## config.mk

```make
export PLATFORM = ihp-sg13g2
export DESIGN_NAME = game_sequencer
export DESIGN_NICKNAME = d
export VERILOG_FILES = /design/src/rtl/hero_pkg.sv /design/src/rtl/key_edge.sv /design/src/rtl/game_sequencer.sv
export SDC_FILE = /design/constraint.sdc
export NUM_CORES = 1
export LEC_CHECK = 0
export BUFFER_PORTS_ARGS = -buffer_cell sg13g2_buf_2
export CAP_MARGIN = 25
export CORE_ASPECT_RATIO = 0.9
export CORE_UTILIZATION = 42
export DETAILED_ROUTE_END_ITERATION = 8
export GPL_TIMING_DRIVEN = 1
export PLACE_DENSITY = 0.67
export REMOVE_ABC_BUFFERS = 1
export SETUP_SLACK_MARGIN = 0.3
export SLEW_MARGIN = 10
export SYNTH_ARGS = -nofsm -noshare
export SYNTH_HDL_FRONTEND = slang
export SYNTH_SLANG_ARGS = --single-unit
```

## constraint.sdc

```tcl
create_clock -name clk -period 1.8 [get_ports clk]
set_clock_uncertainty 0.15 [all_clocks]
set_input_delay 0.27 -clock clk [delete_from_list [all_inputs] [get_ports clk]]
set_output_delay 0.27 -clock clk [all_outputs]
set_load 0.005 [all_outputs]
```

## src/rtl/hero_pkg.sv

```systemverilog
// Shared screen-state and keypad definitions for the hero game blocks.
// Used by the sequencer, the choose-hero logic and the display blocks.
package hero_pkg;

   localparam int unsigned KEY_W = 5;
   localparam int unsigned CNT_W = 32;

   typedef enum logic [2:0] {
      ST_OFF  = 3'd0,
      ST_WLCM = 3'd1,
      ST_CH   = 3'd2,
      ST_GAME = 3'd3,
      ST_WL   = 3'd4,
      ST_PA   = 3'd5
   } state_t;

   localparam logic [KEY_W-1:0] KEY_POWER   = 5'd15;
   localparam logic [KEY_W-1:0] KEY_CONFIRM = 5'd5;
   localparam logic [KEY_W-1:0] KEY_PAUSE   = 5'd10;

endpackage

```

## src/rtl/key_edge.sv

```systemverilog
// Turns a held keypad press into one registered event carrying the key code.
// A press still held when reset is released produces no event until re-pressed.
module key_edge
   import hero_pkg::*;
(
   input  logic             clk,
   input  logic             rst_n,
   input  logic             keypad_pressed,
   input  logic [KEY_W-1:0] key,
   output logic             evt,
   output logic [KEY_W-1:0] evt_key
);

   logic             r_armed;
   logic             r_prev;
   logic             r_evt;
   logic [KEY_W-1:0] r_key;
   logic             w_rise;

   // The first clock after reset only captures the key level, so a held key looks "already pressed".
   assign w_rise = r_armed & keypad_pressed & ~r_prev;

   // NOTE: sequential state uses non-blocking assignments so every register samples pre-edge values.
   always_ff @(posedge clk or negedge rst_n) begin
      if (!rst_n) begin
         r_armed <= 1'b0;
         r_prev  <= 1'b0;
         r_evt   <= 1'b0;
         r_key   <= '0;
      end else begin
         r_armed <= 1'b1;
         r_prev  <= keypad_pressed;
         r_evt   <= w_rise;
         if (w_rise) r_key <= key;
      end
   end

   assign evt     = r_evt;
   assign evt_key = r_key;

endmodule

```

## src/rtl/game_sequencer.sv

```systemverilog
// Screen sequencer: power-up, welcome, hero choice, game, pause and win/lose
// screens, with life counting and a post-collision invulnerability window.
module game_sequencer
   import hero_pkg::*;
#(
   parameter int unsigned WLCM_CYCLES = 50_000_000,
   parameter int unsigned WL_CYCLES   = 100_000_000,
   parameter int unsigned INV_CYCLES  = 25_000_000,
   parameter int unsigned LIVES_INIT  = 3
) (
   input  logic             clk,
   input  logic             rst_n,
   input  logic             keypad_pressed,
   input  logic [KEY_W-1:0] key,
   input  logic             collision,
   input  logic             goal,
   output logic [2:0]       presente,
   output logic [1:0]       lives,
   output logic             result,
   output logic             invuln,
   output logic             state_entry
);

   localparam logic [CNT_W-1:0] LP_WLCM_LAST = CNT_W'(WLCM_CYCLES - 1);
   localparam logic [CNT_W-1:0] LP_WL_LAST   = CNT_W'(WL_CYCLES - 1);
   localparam logic [CNT_W-1:0] LP_INV_LAST  = CNT_W'(INV_CYCLES - 1);

   state_t           r_state;
   logic             r_state_entry;
   logic [1:0]       r_lives;
   logic             r_result;
   logic             r_invuln;
   logic [CNT_W-1:0] r_dwell;
   logic [CNT_W-1:0] r_inv_cnt;

   logic             w_evt;
   logic [KEY_W-1:0] w_evt_key;
   logic             w_power, w_confirm, w_pause, w_hit;
   logic             w_change, w_start;
   state_t           w_next;

   key_edge u_key_edge (
      .clk           (clk),
      .rst_n         (rst_n),
      .keypad_pressed(keypad_pressed),
      .key           (key),
      .evt           (w_evt),
      .evt_key       (w_evt_key)
   );

   assign w_power   = w_evt && (w_evt_key == KEY_POWER);
   assign w_confirm = w_evt && (w_evt_key == KEY_CONFIRM);
   assign w_pause   = w_evt && (w_evt_key == KEY_PAUSE);
   assign w_hit     = collision && !r_invuln;

   // NOTE: w_next is defaulted before the case so no path leaves it unassigned (no latch).
   always_comb begin
      w_next = r_state;
      case (r_state)
         ST_OFF:  if (w_power) w_next = ST_WLCM;
         ST_WLCM: if (w_power) w_next = ST_OFF;
                  else if (w_confirm || r_dwell == LP_WLCM_LAST) w_next = ST_CH;
         ST_CH:   if (w_power) w_next = ST_OFF;
                  else if (w_confirm) w_next = ST_GAME;
         ST_GAME: if (w_power) w_next = ST_OFF;
                  else if (w_hit) begin
                     if (r_lives <= 2'd1) w_next = ST_WL;
                  end
                  else if (goal) w_next = ST_WL;
                  else if (w_pause) w_next = ST_PA;
         ST_PA:   if (w_power) w_next = ST_OFF;
                  else if (w_pause) w_next = ST_GAME;
         ST_WL:   if (w_power) w_next = ST_OFF;
                  else if (w_confirm || r_dwell == LP_WL_LAST) w_next = ST_CH;
         default: w_next = ST_OFF;
      endcase
   end

   assign w_change = (w_next != r_state);
   assign w_start  = (r_state == ST_CH) && (w_next == ST_GAME);

   always_ff @(posedge clk or negedge rst_n) begin
      if (!rst_n) begin
         r_state       <= ST_OFF;
         r_state_entry <= 1'b0;
         r_lives       <= 2'd0;
         r_result      <= 1'b0;
         r_invuln      <= 1'b0;
         r_dwell       <= '0;
         r_inv_cnt     <= '0;
      end else begin
         r_state       <= w_next;
         r_state_entry <= w_change;

         if (w_change)
            r_dwell <= '0;
         else if ((r_state == ST_WLCM || r_state == ST_WL) && r_dwell != '1)
            r_dwell <= r_dwell + 1'b1;

         if (w_start) begin
            r_lives   <= 2'(LIVES_INIT);
            r_invuln  <= 1'b0;
            r_inv_cnt <= '0;
            r_result  <= 1'b0;
         end else if (r_state == ST_GAME && w_next != ST_OFF) begin
            if (w_hit) begin
               // A fatal hit ends the game, so no invulnerability window is opened.
               r_lives   <= r_lives - 2'd1;
               r_invuln  <= (r_lives != 2'd1);
               r_inv_cnt <= '0;
               r_result  <= 1'b0;
            end else if (w_next == ST_WL) begin
               r_result <= 1'b1;
               r_invuln <= 1'b0;
            end else if (r_invuln) begin
               if (r_inv_cnt >= LP_INV_LAST) r_invuln <= 1'b0;
               else r_inv_cnt <= r_inv_cnt + 1'b1;
            end
         end else if (w_next == ST_OFF) begin
            r_invuln <= 1'b0;
         end
      end
   end

   assign presente    = r_state;
   assign lives       = r_lives;
   assign result      = r_result;
   assign invuln      = r_invuln;
   assign state_entry = r_state_entry;

endmodule

```

### Yosys cells after proc, flatten, opt, wreduce, memory -nomap -nowiden

Cells that the tools add are included.

| operators by class | value |
|---|---|
| $lt $le $gt $ge | 2 |
| reductions and logical operators | 23 |
| bitwise logic cells | 3 |
| equal/unequal tests | 17 |
| muxes and demuxes | 37 |
| add/subtract/negate cells | 3 |

Operators with widths:

| kind | count |
|---|---|
| 32-bit two-way mux | 8 |
| 32-bit by 1-bit adder with 32-bit output (second input constant) | 2 |
| 3-bit two-way mux | 14 |
| 32-bit by 26-bit == test with 1-bit output (second input constant) | 1 |
| 32-bit by 27-bit == test with 1-bit output (second input constant) | 1 |
| 32-bit by 25-bit greater-or-equal comparator with 1-bit output (second input constant) | 1 |
| 32-bit inequality test (second input constant) | 1 |
| 3-bit case mux with 6 select lines | 1 |
| 3-bit nonzero test | 4 |
| 1-bit two-way mux | 11 |
| 5-bit by 4-bit == test with 1-bit output (second input constant) | 2 |
| 3-bit by 2-bit == test with 1-bit output (second input constant) | 3 |
| 3-bit == test (second input constant) | 3 |
| 1-bit logical AND | 7 |
| 3-bit zero test | 2 |
| 2-bit two-way mux | 3 |
| 3-bit inequality test (second input constant) | 2 |
| 2-bit nonzero test | 3 |
| 5-bit by 3-bit == test with 1-bit output (second input constant) | 1 |
| 2-bit AND reduction | 2 |
| 4-bit AND reduction | 1 |
| 3-bit by 1-bit == test with 1-bit output (second input constant) | 1 |
| 1-bit logical OR | 3 |
| 3-bit inequality test | 1 |
| other kinds (6) | 7 |

| word-level totals | value |
|---|---|
| bits in registers | 80 |
| input bits | 10 |

### Longest topological paths before layout

Gate-level depths: netlist of run 1.

| depth | value |
|---|---|
| word-level depth | 12 |
| gate-level depth with buffers | 12 |

### By module

Synthesis of run 1 repeated with hierarchy kept, for this count alone.

| second synthesis, totals | value |
|---|---|
| cell total of the unflattened synthesis | 479 |
| area total of the unflattened synthesis | 7838.2 um^2 |

Modules (own cells, without submodules):

| module | times used | area an instance (um^2) | cells an instance | sequential area each (um^2) |
|---|---|---|---|---|
| game_sequencer | 1 | 7315.7 | 462 | 3527.2 |
| key_edge | 1 | 522.5 | 17 | 391.9 |

### Worst setup path before layout of run 1

Ideal clock, no wire load.

| path | value |
|---|---|
| path type | register to register |
| from | register r_dwell[1] |
| to | register r_inv_cnt[23] |
| path slack | -0.044 ns |
| library setup time | 0.126 ns |
| stages on the path, launching flop included | 12 |
| arrival | 1.568 ns |
| path buffers | 3 |
| cell sequence | dfrbpq_1 > and4_2 > and4_1 > buf_8 > nand4_1 > a221oi_1 > or3_1 > buf_8 > a21oi_2 > buf_4 > or3_1 > a21oi_2 |

| between the ends | value |
|---|---|
| cells in the longest elaborated chain, start to end | 9 |
| elaborated cells between the ends (all ways) | 20 |

Ends and longest elaborated chain:

| item | line | text |
|---|---|---|
| from (decl) | game_sequencer.sv:33 | `logic [CNT_W-1:0] r_dwell;` |
| from (signal assigned) | game_sequencer.sv:98 | `r_dwell <= r_dwell + 1'b1;` |
| 32-bit by 27-bit == test with 1-bit output or 32-bit by 26-bit == test with 1-bit output (tied branches) | game_sequencer.sv:74, game_sequencer.sv:62 |  |
| 1-bit logical OR (on tied branches) | game_sequencer.sv:74, game_sequencer.sv:62 |  |
| 3-bit two-way mux (on tied branches) | game_sequencer.sv:74, game_sequencer.sv:62 |  |
| 3-bit two-way mux (on tied branches) | game_sequencer.sv:73, game_sequencer.sv:61 |  |
| 3-bit case mux with 6 select lines (*) | game_sequencer.sv:59 | `case (r_state)` |
| 3-bit by 2-bit == test with 1-bit output or 3-bit nonzero test (tied branches) | game_sequencer.sv:80, game_sequencer.sv:105 |  |
| 1-bit logical AND (on tied branches) | game_sequencer.sv:80, game_sequencer.sv:105 |  |
| 3-bit inequality test (no source line) (tied with other cells) | n/a |  |
| 4-bit AND reduction (no source line) | n/a |  |
| to (signal assigned) | game_sequencer.sv:117 | `else r_inv_cnt <= r_inv_cnt + 1'b1;` |
| to (decl) | game_sequencer.sv:34 | `logic [CNT_W-1:0] r_inv_cnt;` |

Mark *: on every way between the ends. The rest lies on a longest branch, timed or not.
A chain may end at the register's enable or synchronous reset.

### Worst setup path after layout of run 1

| path | value |
|---|---|
| from | register r_dwell[22] |
| to | register r_inv_cnt[23] |

Same word-level chain as after synthesis.

==> results of run 1 <==
[power by group]
part / total [uW] / switching, uW / internal [uW]
registers: 2620 / 62.4 / 2560
logic: 857 / 390 / 467
clock network: 1900 / 574 / 1330
[sequential cells by signal, summed over array words and instances (netlist names)]
| signal | count |
|---|---|
| presente | 3 |
| r_dwell | 32 |
| state_entry | 1 |
| lives | 2 |
| u_key_edge.evt_key | 5 |
| invuln | 1 |
| result | 1 |
| u_key_edge.evt | 1 |
| u_key_edge.r_armed | 1 |
| u_key_edge.r_prev | 1 |
| r_inv_cnt | 32 |
[through the flow]
step	TNS, ps	instances
after floorplan	-16880	434
after global placement	-25.2	539
after detailed placement	-292	539
after CTS	0	577
after global routing	-6020	592
final	-395	592
[what timing repair did]
| action | 4_1_cts | 5_1_grt |
|---|---|---|
| resized for setup | 28 | 75 |
| endpoints found under the setup margin | 61 | 62 |
| pin swaps | 33 | 55 |
| hold endpoints to repair | 1 | 0 |
| setup buffers | 20 | 15 |
| hold buffers | 1 | 0 |
[cells in the final DEF (no fill, tap or decap), types with 2 or more instances in the layout]
cell type  count
nor4_2         6
nand2_1       26
nor3_1         3
nor3_2         7
a221oi_1       3
o21ai_1       20
nand2_2        3
nand2b_1       3
or3_1          9
buf_1         82
inv_1         13
a21oi_2       13
nand3b_1       3
or2_1          3
dfrbpq_2       6
dfrbpq_1      74
xor2_1        34
nand3_1       27
buf_8          8
xnor2_1       11
and2_2         2
nor2_2        31
buf_16        20
or4_1          2
buf_2         46
nor4_1         5
nand4_1       27
nor2b_1        6
and3_1        11
and2_1        20
mux2_1         6
and4_1        10
nor2_1        29
a21o_1         5
a21oi_1        9
[metal layers]
metal	vias to the layer above	track usage, %	part of all wire [%]
Metal4	0	0	2.8
Metal5	-	0	0
Metal2	1663	16.6	53
Metal3	77	10.7	44
Metal1	1929	-	-
[how the worst max path moves through the flow]
stage,from,to,slack [ps]
after floorplan,presente[2],state_entry,-520
after global placement,collision,r_dwell[9],-10
after detailed placement,r_dwell[5],r_inv_cnt[12],-30
after CTS,r_dwell[21],r_inv_cnt[18],30
after global routing,r_dwell[9],r_inv_cnt[21],-140
final,r_dwell[22],r_inv_cnt[23],-40
[area by class of cell]
cell class	instances	area (um^2)	area share [%]
clock buffer	17	749	7.52
inverter	14	81.6	0.820
multi-input combinational	339	3800	38.2
sequential	80	3930	39.5
tie	1	7.26	0.0729
timing repair buffer	141	1390	14.0
[logic make-up after synthesis]
kind of cell / Yosys count / synth area share, %
compound gates: 51 / 7.04
xor+xnor: 45 / 8.31
buf+inv: 43 / 4.69
flops: 80 / 49.9
mux: 6 / 1.39
other cells: 1 / 0.0924
simple gates: 237 / 28.6
==> flow_summary_export.csv, run 1 <==
group,metric,value,unit
grt,grt_max_degree,17,
critical_path,r2r_cells,10,
clock_network,clkTransAtPathRegs,30,ps
floorplan,ios,18,
synth,ys_warn_count,1,
clock_network,clockBufferDepth,2,
sta,fmax,0.544,GHz
sta,fin_crit_sh,102,%
drt,wire_per_inst,23.9,um
floorplan,dieArea,29500,um^2
floorplan,rows,33,
critical_path,arrival,1860,ps
final_layout,fill_cells,936,
run,maxCapViolations,0,
drt,metal4_length,401,um
critical_path,end_kind,"register",
outcome,status,"finished, violations left",
critical_path,start_kind,"register",
grt,antenna_found_initial,0,
pwr,p_leak,0.571,uW
floorplan,die_y,165,um
critical_path,path_buf_inv,2,
critical_path,path_delay_family,"simple AND/OR/NAND/NOR gates",
floorplan,initial_utilization,43.9,%
min_path,min_to,"u_key_edge.evt_key[3]",
synth,synth_flop_cell,"dfrbpq_1",
synth,synth.most_common_cell,"dfrbpq_1",
synth,synth.cell_area,7860,um^2
clock_network,clk_latency,290,ps
synth,synthTopCellsByArea,"dfrbpq_1 (50%), xor2_1 (6.3%), nor2_1 (5.4%), nand4_1 (3.7%), nand3_1 (3.1%)",
sta,drv_slew,0,
final_layout,syn2layout_area_growth,26.8,%
floorplan,core,17900,um^2
grt,track_usage,6.67,%
synth,yosysTopAreaCell,"dfrbpq_1",
critical_path,path_max_fanout,5,
drt,dr_wl_metal3,6270,um
clock_network,htree_levels,4,
synth,yosysSeqAreaShare,49.9,%
sta,hold_viol,0,
synth,synth_common_cells,"dfrbpq_1 (80), nor2_1 (58), xor2_1 (34), nand2_1 (29)",
pwr,power.total,5380,uW
synth,syn_inst,463,
sta,worst_slew_margin_rel,87.8,%
critical_path,crit_cells,10,
synth,synthDistinctLibCells,36,
pwr,power_density,540,nW/um^2
drt,wl_metal2,7470,um
critical_path,critPathSlowestCell,"or3_2",
drt,firstDrtPassIters,4,
grt,grt_pass1_wl,22900,um
sta,worst_pin_slew,307,ps
sta,hold_slack,20.5,ps
critical_path,path_class,"register to register",
final_layout,final_nets,604,
grt,grt_pass1_vias,3783,
outcome,violations,"fanout limit, setup timing",
critical_path,critPathMaxStageDelay,260,ps
min_path,hold_class,"primary input to register",
sta,drv_fanout,1,
clock_network,numCtsBuffers,17,
placement,place_area,8390,um^2
drt,drtAntennaViolNets,0,
critical_path,critPathRequiredTime,1820,ps
critical_path,crit_chain,"and4_1 -> buf_1 -> nand4_1 -> nor3_2 -> a221oi_1 -> or3_2 -> a21oi_2 -> buf_2 -> or3_1 -> a21oi_2",
drt,drtIter0Drc,202,
floorplan,taps,0,
final_layout,diodes,0,
pwr,vdd_drop_max,7410,uV
critical_path,ff2ff_setup_slack,-40,ps
clock_network,cts_tree,"done",
final_layout,utilization,55.6,%
final_layout,postLayoutCellArea,9960,um^2
sta,setup_ws,-36.7,ps
drt,routed_wl,14100,um
synth,synth_top_area_share,49.9,%
min_path,min_from,"key[3]",
critical_path,rr_endpoint,"r_inv_cnt[23]",
min_path,min_path_cells,2,
synth,synth-seq-cells,80,
critical_path,crit_top_cell,"a21oi_2",
placement,port_buffers,17,
sta,setup_viol,32,
synth,avgSynthCellArea,17.0,um^2
sta,rsz0062_at_grt,"yes",
drt,num_vias,3669,
floorplan,die_x,179,um
clock_network,cts.sink_count,80,
grt,grt_overflow,0,
placement,gp_congestion,0.480,
clock_network,cts_root_buf,"buf_8",
sta,period_needed,1840,ps
critical_path,reg2reg_from,"r_dwell[22]",
final_layout,drive_above_1_share,25.0,%
drt,routed_via_density,6.20,
drt,drcViolationCount,0,
placement,dpl_worst_slack,-31.1,ps
placement,hpwl,9920,um
(Power assumes the default switching activity.)
==> inputs of run 2 (changes only) <==
Settings changed: ABC_AREA from default to 1, MAX_ROUTING_LAYER from default to Metal4, PLACE_DENSITY 0.67 to 0.65.
==> flow_summary_export.csv, run 2 <==
group,metric,value,unit
outcome,status,"finished, violations left",
outcome,violations,"fanout limit, setup timing",
synth,synth.cell_area,8040,um^2
critical_path,r2r_cells,18,
floorplan,core,18700,um^2
sta,setup_viol,67,
floorplan,initial_utilization,43.0,%
pwr,power_density,495,nW/um^2
drt,firstDrtPassIters,4,
final_layout,final_nets,819,
clock_network,numCtsBuffers,17,
critical_path,crit_top_cell,"nor3_2",
synth,synth_common_cells,"inv_1 (84), dfrbpq_1 (80), nand2_1 (68), nor2_1 (55), nand3_1 (53)",
sta,hold_viol,0,
synth,ys_warn_count,1,
floorplan,rows,34,
critical_path,critPathRequiredTime,1810,ps
critical_path,ff2ff_setup_slack,-650,ps
synth,yosysSeqAreaShare,48.7,%
min_path,hold_class,"primary input to register",
critical_path,path_max_fanout,8,
drt,wire_per_inst,20.9,um
critical_path,arrival,2460,ps
critical_path,path_class,"register to register",
critical_path,end_kind,"register",
grt,grt_overflow,0,
pwr,vdd_drop_max,7350,uV
drt,drtAntennaViolNets,0,
pwr,p_leak,0.545,uW
critical_path,rr_endpoint,"r_dwell[8]",
sta,period_needed,2450,ps
critical_path,reg2reg_from,"r_dwell[1]",
grt,grt_max_degree,17,
floorplan,die_y,166,um
final_layout,final_cell_mix,"buf_1 (186), dfrbpq_1 (79), inv_1 (75)",
final_layout,syn2layout_area_growth,38.4,%
placement,gp_congestion,0.602,
final_layout,finalNonFillerCells,807,
synth,synth-seq-cells,80,
critical_path,crit_end,"r_dwell[8]",
final_layout,final_common_cell,"buf_1",
final_layout,drive_above_1_share,18.6,%
synth,yosysTopAreaCell,"dfrbpq_1",
clock_network,clk_latency,290,ps
floorplan,dieArea,30100,um^2
drt,num_vias,4606,
drt,routed_wl,16900,um
clock_network,htree_levels,4,
placement,dpl_worst_slack,-551,ps
pwr,power.total,5510,uW
critical_path,critPathMaxStageDelay,190,ps
clock_network,cts_root_buf,"buf_8",
sta,drv_slew,0,
clock_network,clkTransAtPathRegs,30,ps
sta,worst_pin_slew,326,ps
floorplan,die_x,181,um
final_layout,diodes,0,
sta,fmax,0.409,GHz
sta,worst_slew_margin_rel,87.0,%
sta,drv_fanout,1,
run,maxCapViolations,0,
critical_path,critPathLaunch,"r_dwell[1]",
floorplan,ios,18,
placement,port_buffers,17,
grt,track_usage,10.5,%
critical_path,start_kind,"register",
synth,synthTopCellsByArea,"dfrbpq_1 (49%), nand2_1 (6.1%), nand3_1 (6.0%), nand4_1 (6.0%), inv_1 (5.7%)",
clock_network,cts.sink_count,80,
placement,hpwl,12100,um
placement,dp_cells,761,
grt,grt_pass1_vias,4641,
grt,grt_pass1_wl,27500,um
clock_network,cts_tree,"done",
min_path,min_from,"key[2]",
synth,synth.most_common_cell,"inv_1",
drt,drtIter0Drc,364,
floorplan,taps,0,
sta,hold_slack,18.6,ps
critical_path,critPathSlowestCell,"dfrbpq_2",
critical_path,crit_chain,"nand2_2 -> nor3_2 -> nand4_1 -> buf_2 -> nor3_2 -> nand4_1 -> buf_1 -> nor3_2 -> nand4_1 -> nor3_2 -> nand4_1 -> nor3_2 -> nand3_1 -> nand2_2 -> buf_2 -> buf_8 -> nand3_1 -> nand2_1",
grt,antenna_found_initial,0,
synth,synthDistinctLibCells,27,
clock_network,clockBufferDepth,2,
drt,routed_via_density,5.71,
synth,syn_inst,556,
synth,synth_top_area_share,48.7,%
sta,fin_crit_sh,136,%
synth,synth_flop_cell,"dfrbpq_1",
drt,drcViolationCount,0,
sta,setup_ws,-647,ps
sta,rsz0062_at_grt,"yes",
synth,avgSynthCellArea,14.5,um^2
## run 2: cell types whose count changed after synthesis, sizes merged, moves of 21 or more
cell   change
and2      -21
nand2     +44
xor2      -31
inv       +70
nor3      +25
nand3     +26
## run 2: what timing repair did
| item | in CTS | in global routing |
|---|---|---|
| pin swaps | 9 | 36 |
| endpoints found under the hold margin | 2 | 1 |
| endpoints found under the setup margin | 71 | 72 |
| gates resized for setup | 44 | 56 |
| setup buffers | 16 | 10 |
| hold buffers | 2 | 1 |
| gates cloned | 0 | 0 |
## run 2: logic make-up (layout without fill, tap and decap cells)
group,after synthesis,in the layout,share of synthesized area (%)
AO/OA/AOI/OAI,52,52,6.00
XOR/XNOR,19,19,3.43
buffers and inverters,107,358,8.60
flip-flops,80,80,48.7
multiplexers,3,3,0.677
other,1,1,0.0903
AND/OR/NAND/NOR,294,294,32.5
## run 2: how the worst min path moves through the flow
stage                                  to  slack, ps  cells after the start
detailed placement          r_inv_cnt[25]        120                      2
CTS                 u_key_edge.evt_key[2]          7                      3
floorplan                   r_inv_cnt[28]        100                      2
global route        u_key_edge.evt_key[2]        0.3                      3
global placement            r_inv_cnt[30]        110                      2
finish              u_key_edge.evt_key[2]         20                      3
## run 2: critical path, delay by kind of cell (launching register included)
family                 cells  cell delay, ps
AND/OR/NAND/NOR           14            1580
buffers and inverters      4             410
flip-flops                 1             190
## run 2: report_power, final
part           total [uW]  internal (uW)  switching [uW]
clock                1900           1330             568
combinational        1050            445             609
sequential           2560           2530            33.5
total                5510           4300            1210
## run 2: cell type report
cell class	instances	area (um^2)
inverters	84	481
repair buffers	257	2370
fillers	1011	7570
multi-input cells	368	3600
tie cells	1	7.26
flip-flops and latches	80	3920
clock buffers	17	749
## run 2: layer usage
layer / track usage [%] / vias to the layer above / wire length (um)
Metal4: 0 / 0 / 496
Metal1: - / 2422 / -
Metal2: 19.9 / 2078 / 9390
Metal3: 11.3 / 106 / 6970
Metal5: - / - / 0
## run 2: per-stage QoR
step | util [%] | setup TNS [ps] | instance area, um^2
4_1_cts | 57.4 | -26790 | 10700
5_1_grt | 59.5 | -47570 | 11100
2_1_floorplan | - | -60770 | 7810
6_report | 59.5 | -34300 | 11100
3_3_place_gp | 51.3 | -22330 | 9580
3_5_place_dp | 51.3 | -28850 | 9590
==> inputs of run 3 (changes only) <==
Settings changed: MAX_ROUTING_LAYER Metal4 to default, PLACE_DENSITY 0.65 to 0.62.
Clock period 1.8 ns to 3 ns, I/O delays scaled along.
==> flow_summary_export.csv, run 3 (synthesis results as in run 2) <==
group,metric,value,unit
grt,grt_max_degree,17,
grt,antenna_found_initial,0,
critical_path,path_max_fanout,7,
critical_path,end_kind,"register",
drt,drcViolationCount,0,
drt,wire_per_inst,21.9,um
floorplan,dieArea,30100,um^2
sta,setup_viol,0,
placement,hpwl,10200,um
drt,drtAntennaViolNets,0,
placement,gp_congestion,0.487,
final_layout,final_cell_mix,"inv_1 (83), dfrbpq_1 (78), nand2_1 (66)",
sta,worst_slew_margin_rel,86.8,%
final_layout,utilization,49.5,%
clock_network,clk_latency,300,ps
placement,dpl_worst_slack,232,ps
floorplan,taps,0,
final_layout,drive_above_1_share,10.6,%
grt,grt_overflow,0,
clock_network,clockBufferDepth,2,
pwr,vdd_drop_max,3440,uV
placement,port_buffers,17,
drt,num_vias,3866,
critical_path,arrival,2610,ps
grt,grt_pass1_vias,3907,
floorplan,rows,34,
clock_network,htree_levels,4,
outcome,violations,"fanout limit",
final_layout,syn2layout_area_growth,15.1,%
sta,fmax,0.388,GHz
floorplan,initial_utilization,43.0,%
clock_network,clkTransAtPathRegs,30,ps
final_layout,final_nets,644,
clock_network,numCtsBuffers,17,
outcome,status,"finished, violations left",
sta,setup_ws,424,ps
drt,firstDrtPassIters,5,
final_layout,final_common_cell,"inv_1",
critical_path,path_class,"register to register",
sta,rsz0062_at_grt,"no",
grt,track_usage,6.43,%
sta,hold_slack,95.4,ps
clock_network,cts.sink_count,80,
final_layout,diodes,0,
sta,period_needed,2580,ps
final_layout,finalNonFillerCells,632,
grt,grt_pass1_wl,23000,um
drt,routed_via_density,6.12,
sta,setup_tns,0,ps
sta,hold_viol,0,
sta,worst_pin_slew,332,ps
sta,drv_fanout,1,
sta,drv_slew,0,
pwr,p_leak,0.636,uW
clock_network,cts_tree,"done",
drt,drtIter0Drc,227,
run,maxCapViolations,0,
sta,fin_crit_sh,85.9,%
clock_network,cts_root_buf,"buf_8",
placement,dp_cells,594,
pwr,power_density,338,nW/um^2
floorplan,core,18700,um^2
floorplan,ios,18,
drt,routed_wl,13800,um
critical_path,start_kind,"register",
min_path,hold_class,"primary input to register",
floorplan,die_y,166,um
floorplan,die_x,181,um
critical_path,critPathRequiredTime,3030,ps
-- run 3: changes by cell type in the layout (fill, tap and decap cells not counted), moves of 6 or more --
cell / change
nor2_1: +12
nand2_1: +9
nor2_2: -12
buf_1: -133
inv_1: +8
inv_2: -6
nand2_2: -9
buf_2: -20
buf_8: -13
nor3_2: -7
nor3_1: +7
-- run 3: final cells by class --
cell class / count / area (um^2)
Multi-Input combinational cell: 368 / 3430
Sequential cell: 80 / 3920
Clock buffer: 17 / 749
Tie cell: 1 / 7.26
Inverter: 84 / 459
Fill cell: 1097 / 9440
Timing Repair Buffer: 82 / 684
-- run 3: critical path, cell delays in order, from the launching register on --
cell and delay [ps]:
dfrbpq_2 200, nand2_2 80, nor3_2 180, nand4_1 160
buf_4 130, nor3_2 120, nand4_1 150, nor3_2 90
nand4_1 130, nor3_2 140, nand4_1 170, nor3_2 150
nand3_1 110, buf_4 100, nand2_2 80, buf_2 140
nand3_1 120, nand2_1 50
-- run 3: path summary, 6_finish.rpt --
check / end / slack (ps) / depth (start not counted) / startpoint
worst max-delay path: r_dwell[4] / 420 / 17 / r_dwell[0]
worst min-delay path: u_key_edge.r_prev / 100 / 1 / keypad_pressed
worst max register to register: r_dwell[4] / 420 / 17 / r_dwell[0]
worst min register to register: r_inv_cnt[26] / 120 / 2 / r_inv_cnt[26]
max in group asynchronous: r_dwell[26] / 1690 / 4 / rst_n
min in group asynchronous: r_inv_cnt[19] / 240 / 1 / rst_n
-- run 3: report_power, final --
part / switching, uW / internal, uW / total (uW)
sequential: 28.6 / 1520 / 1550
combinational: 298 / 140 / 438
clock: 342 / 797 / 1140
total: 668 / 2460 / 3120
-- run 3: metrics by stage --
stage | area, um^2 | power, uW
6_report | 9260 | 3120
5_1_grt | 9260 | 3250
4_1_cts | 9040 | 3110
3_5_place_dp | 8280 | 1960
3_3_place_gp | 8280 | 1950
2_1_floorplan | 7810 | 1780
-- run 3: what timing repair did --
action,CTS,global route
setup buffers,1,20
endpoints found under the setup margin,31,59
pin swaps,1,12
hold endpoints to repair,0,0
hold buffers,0,0
gates resized for setup,0,18
-- run 3: routing by layer --
metal	global-route usage (%)	vias to the layer above	routed length (um)
Metal2	15.7	1723	7200
Metal1	-	2070	-
Metal3	10.6	71	6280
Metal5	0	-	15
Metal4	0	2	316
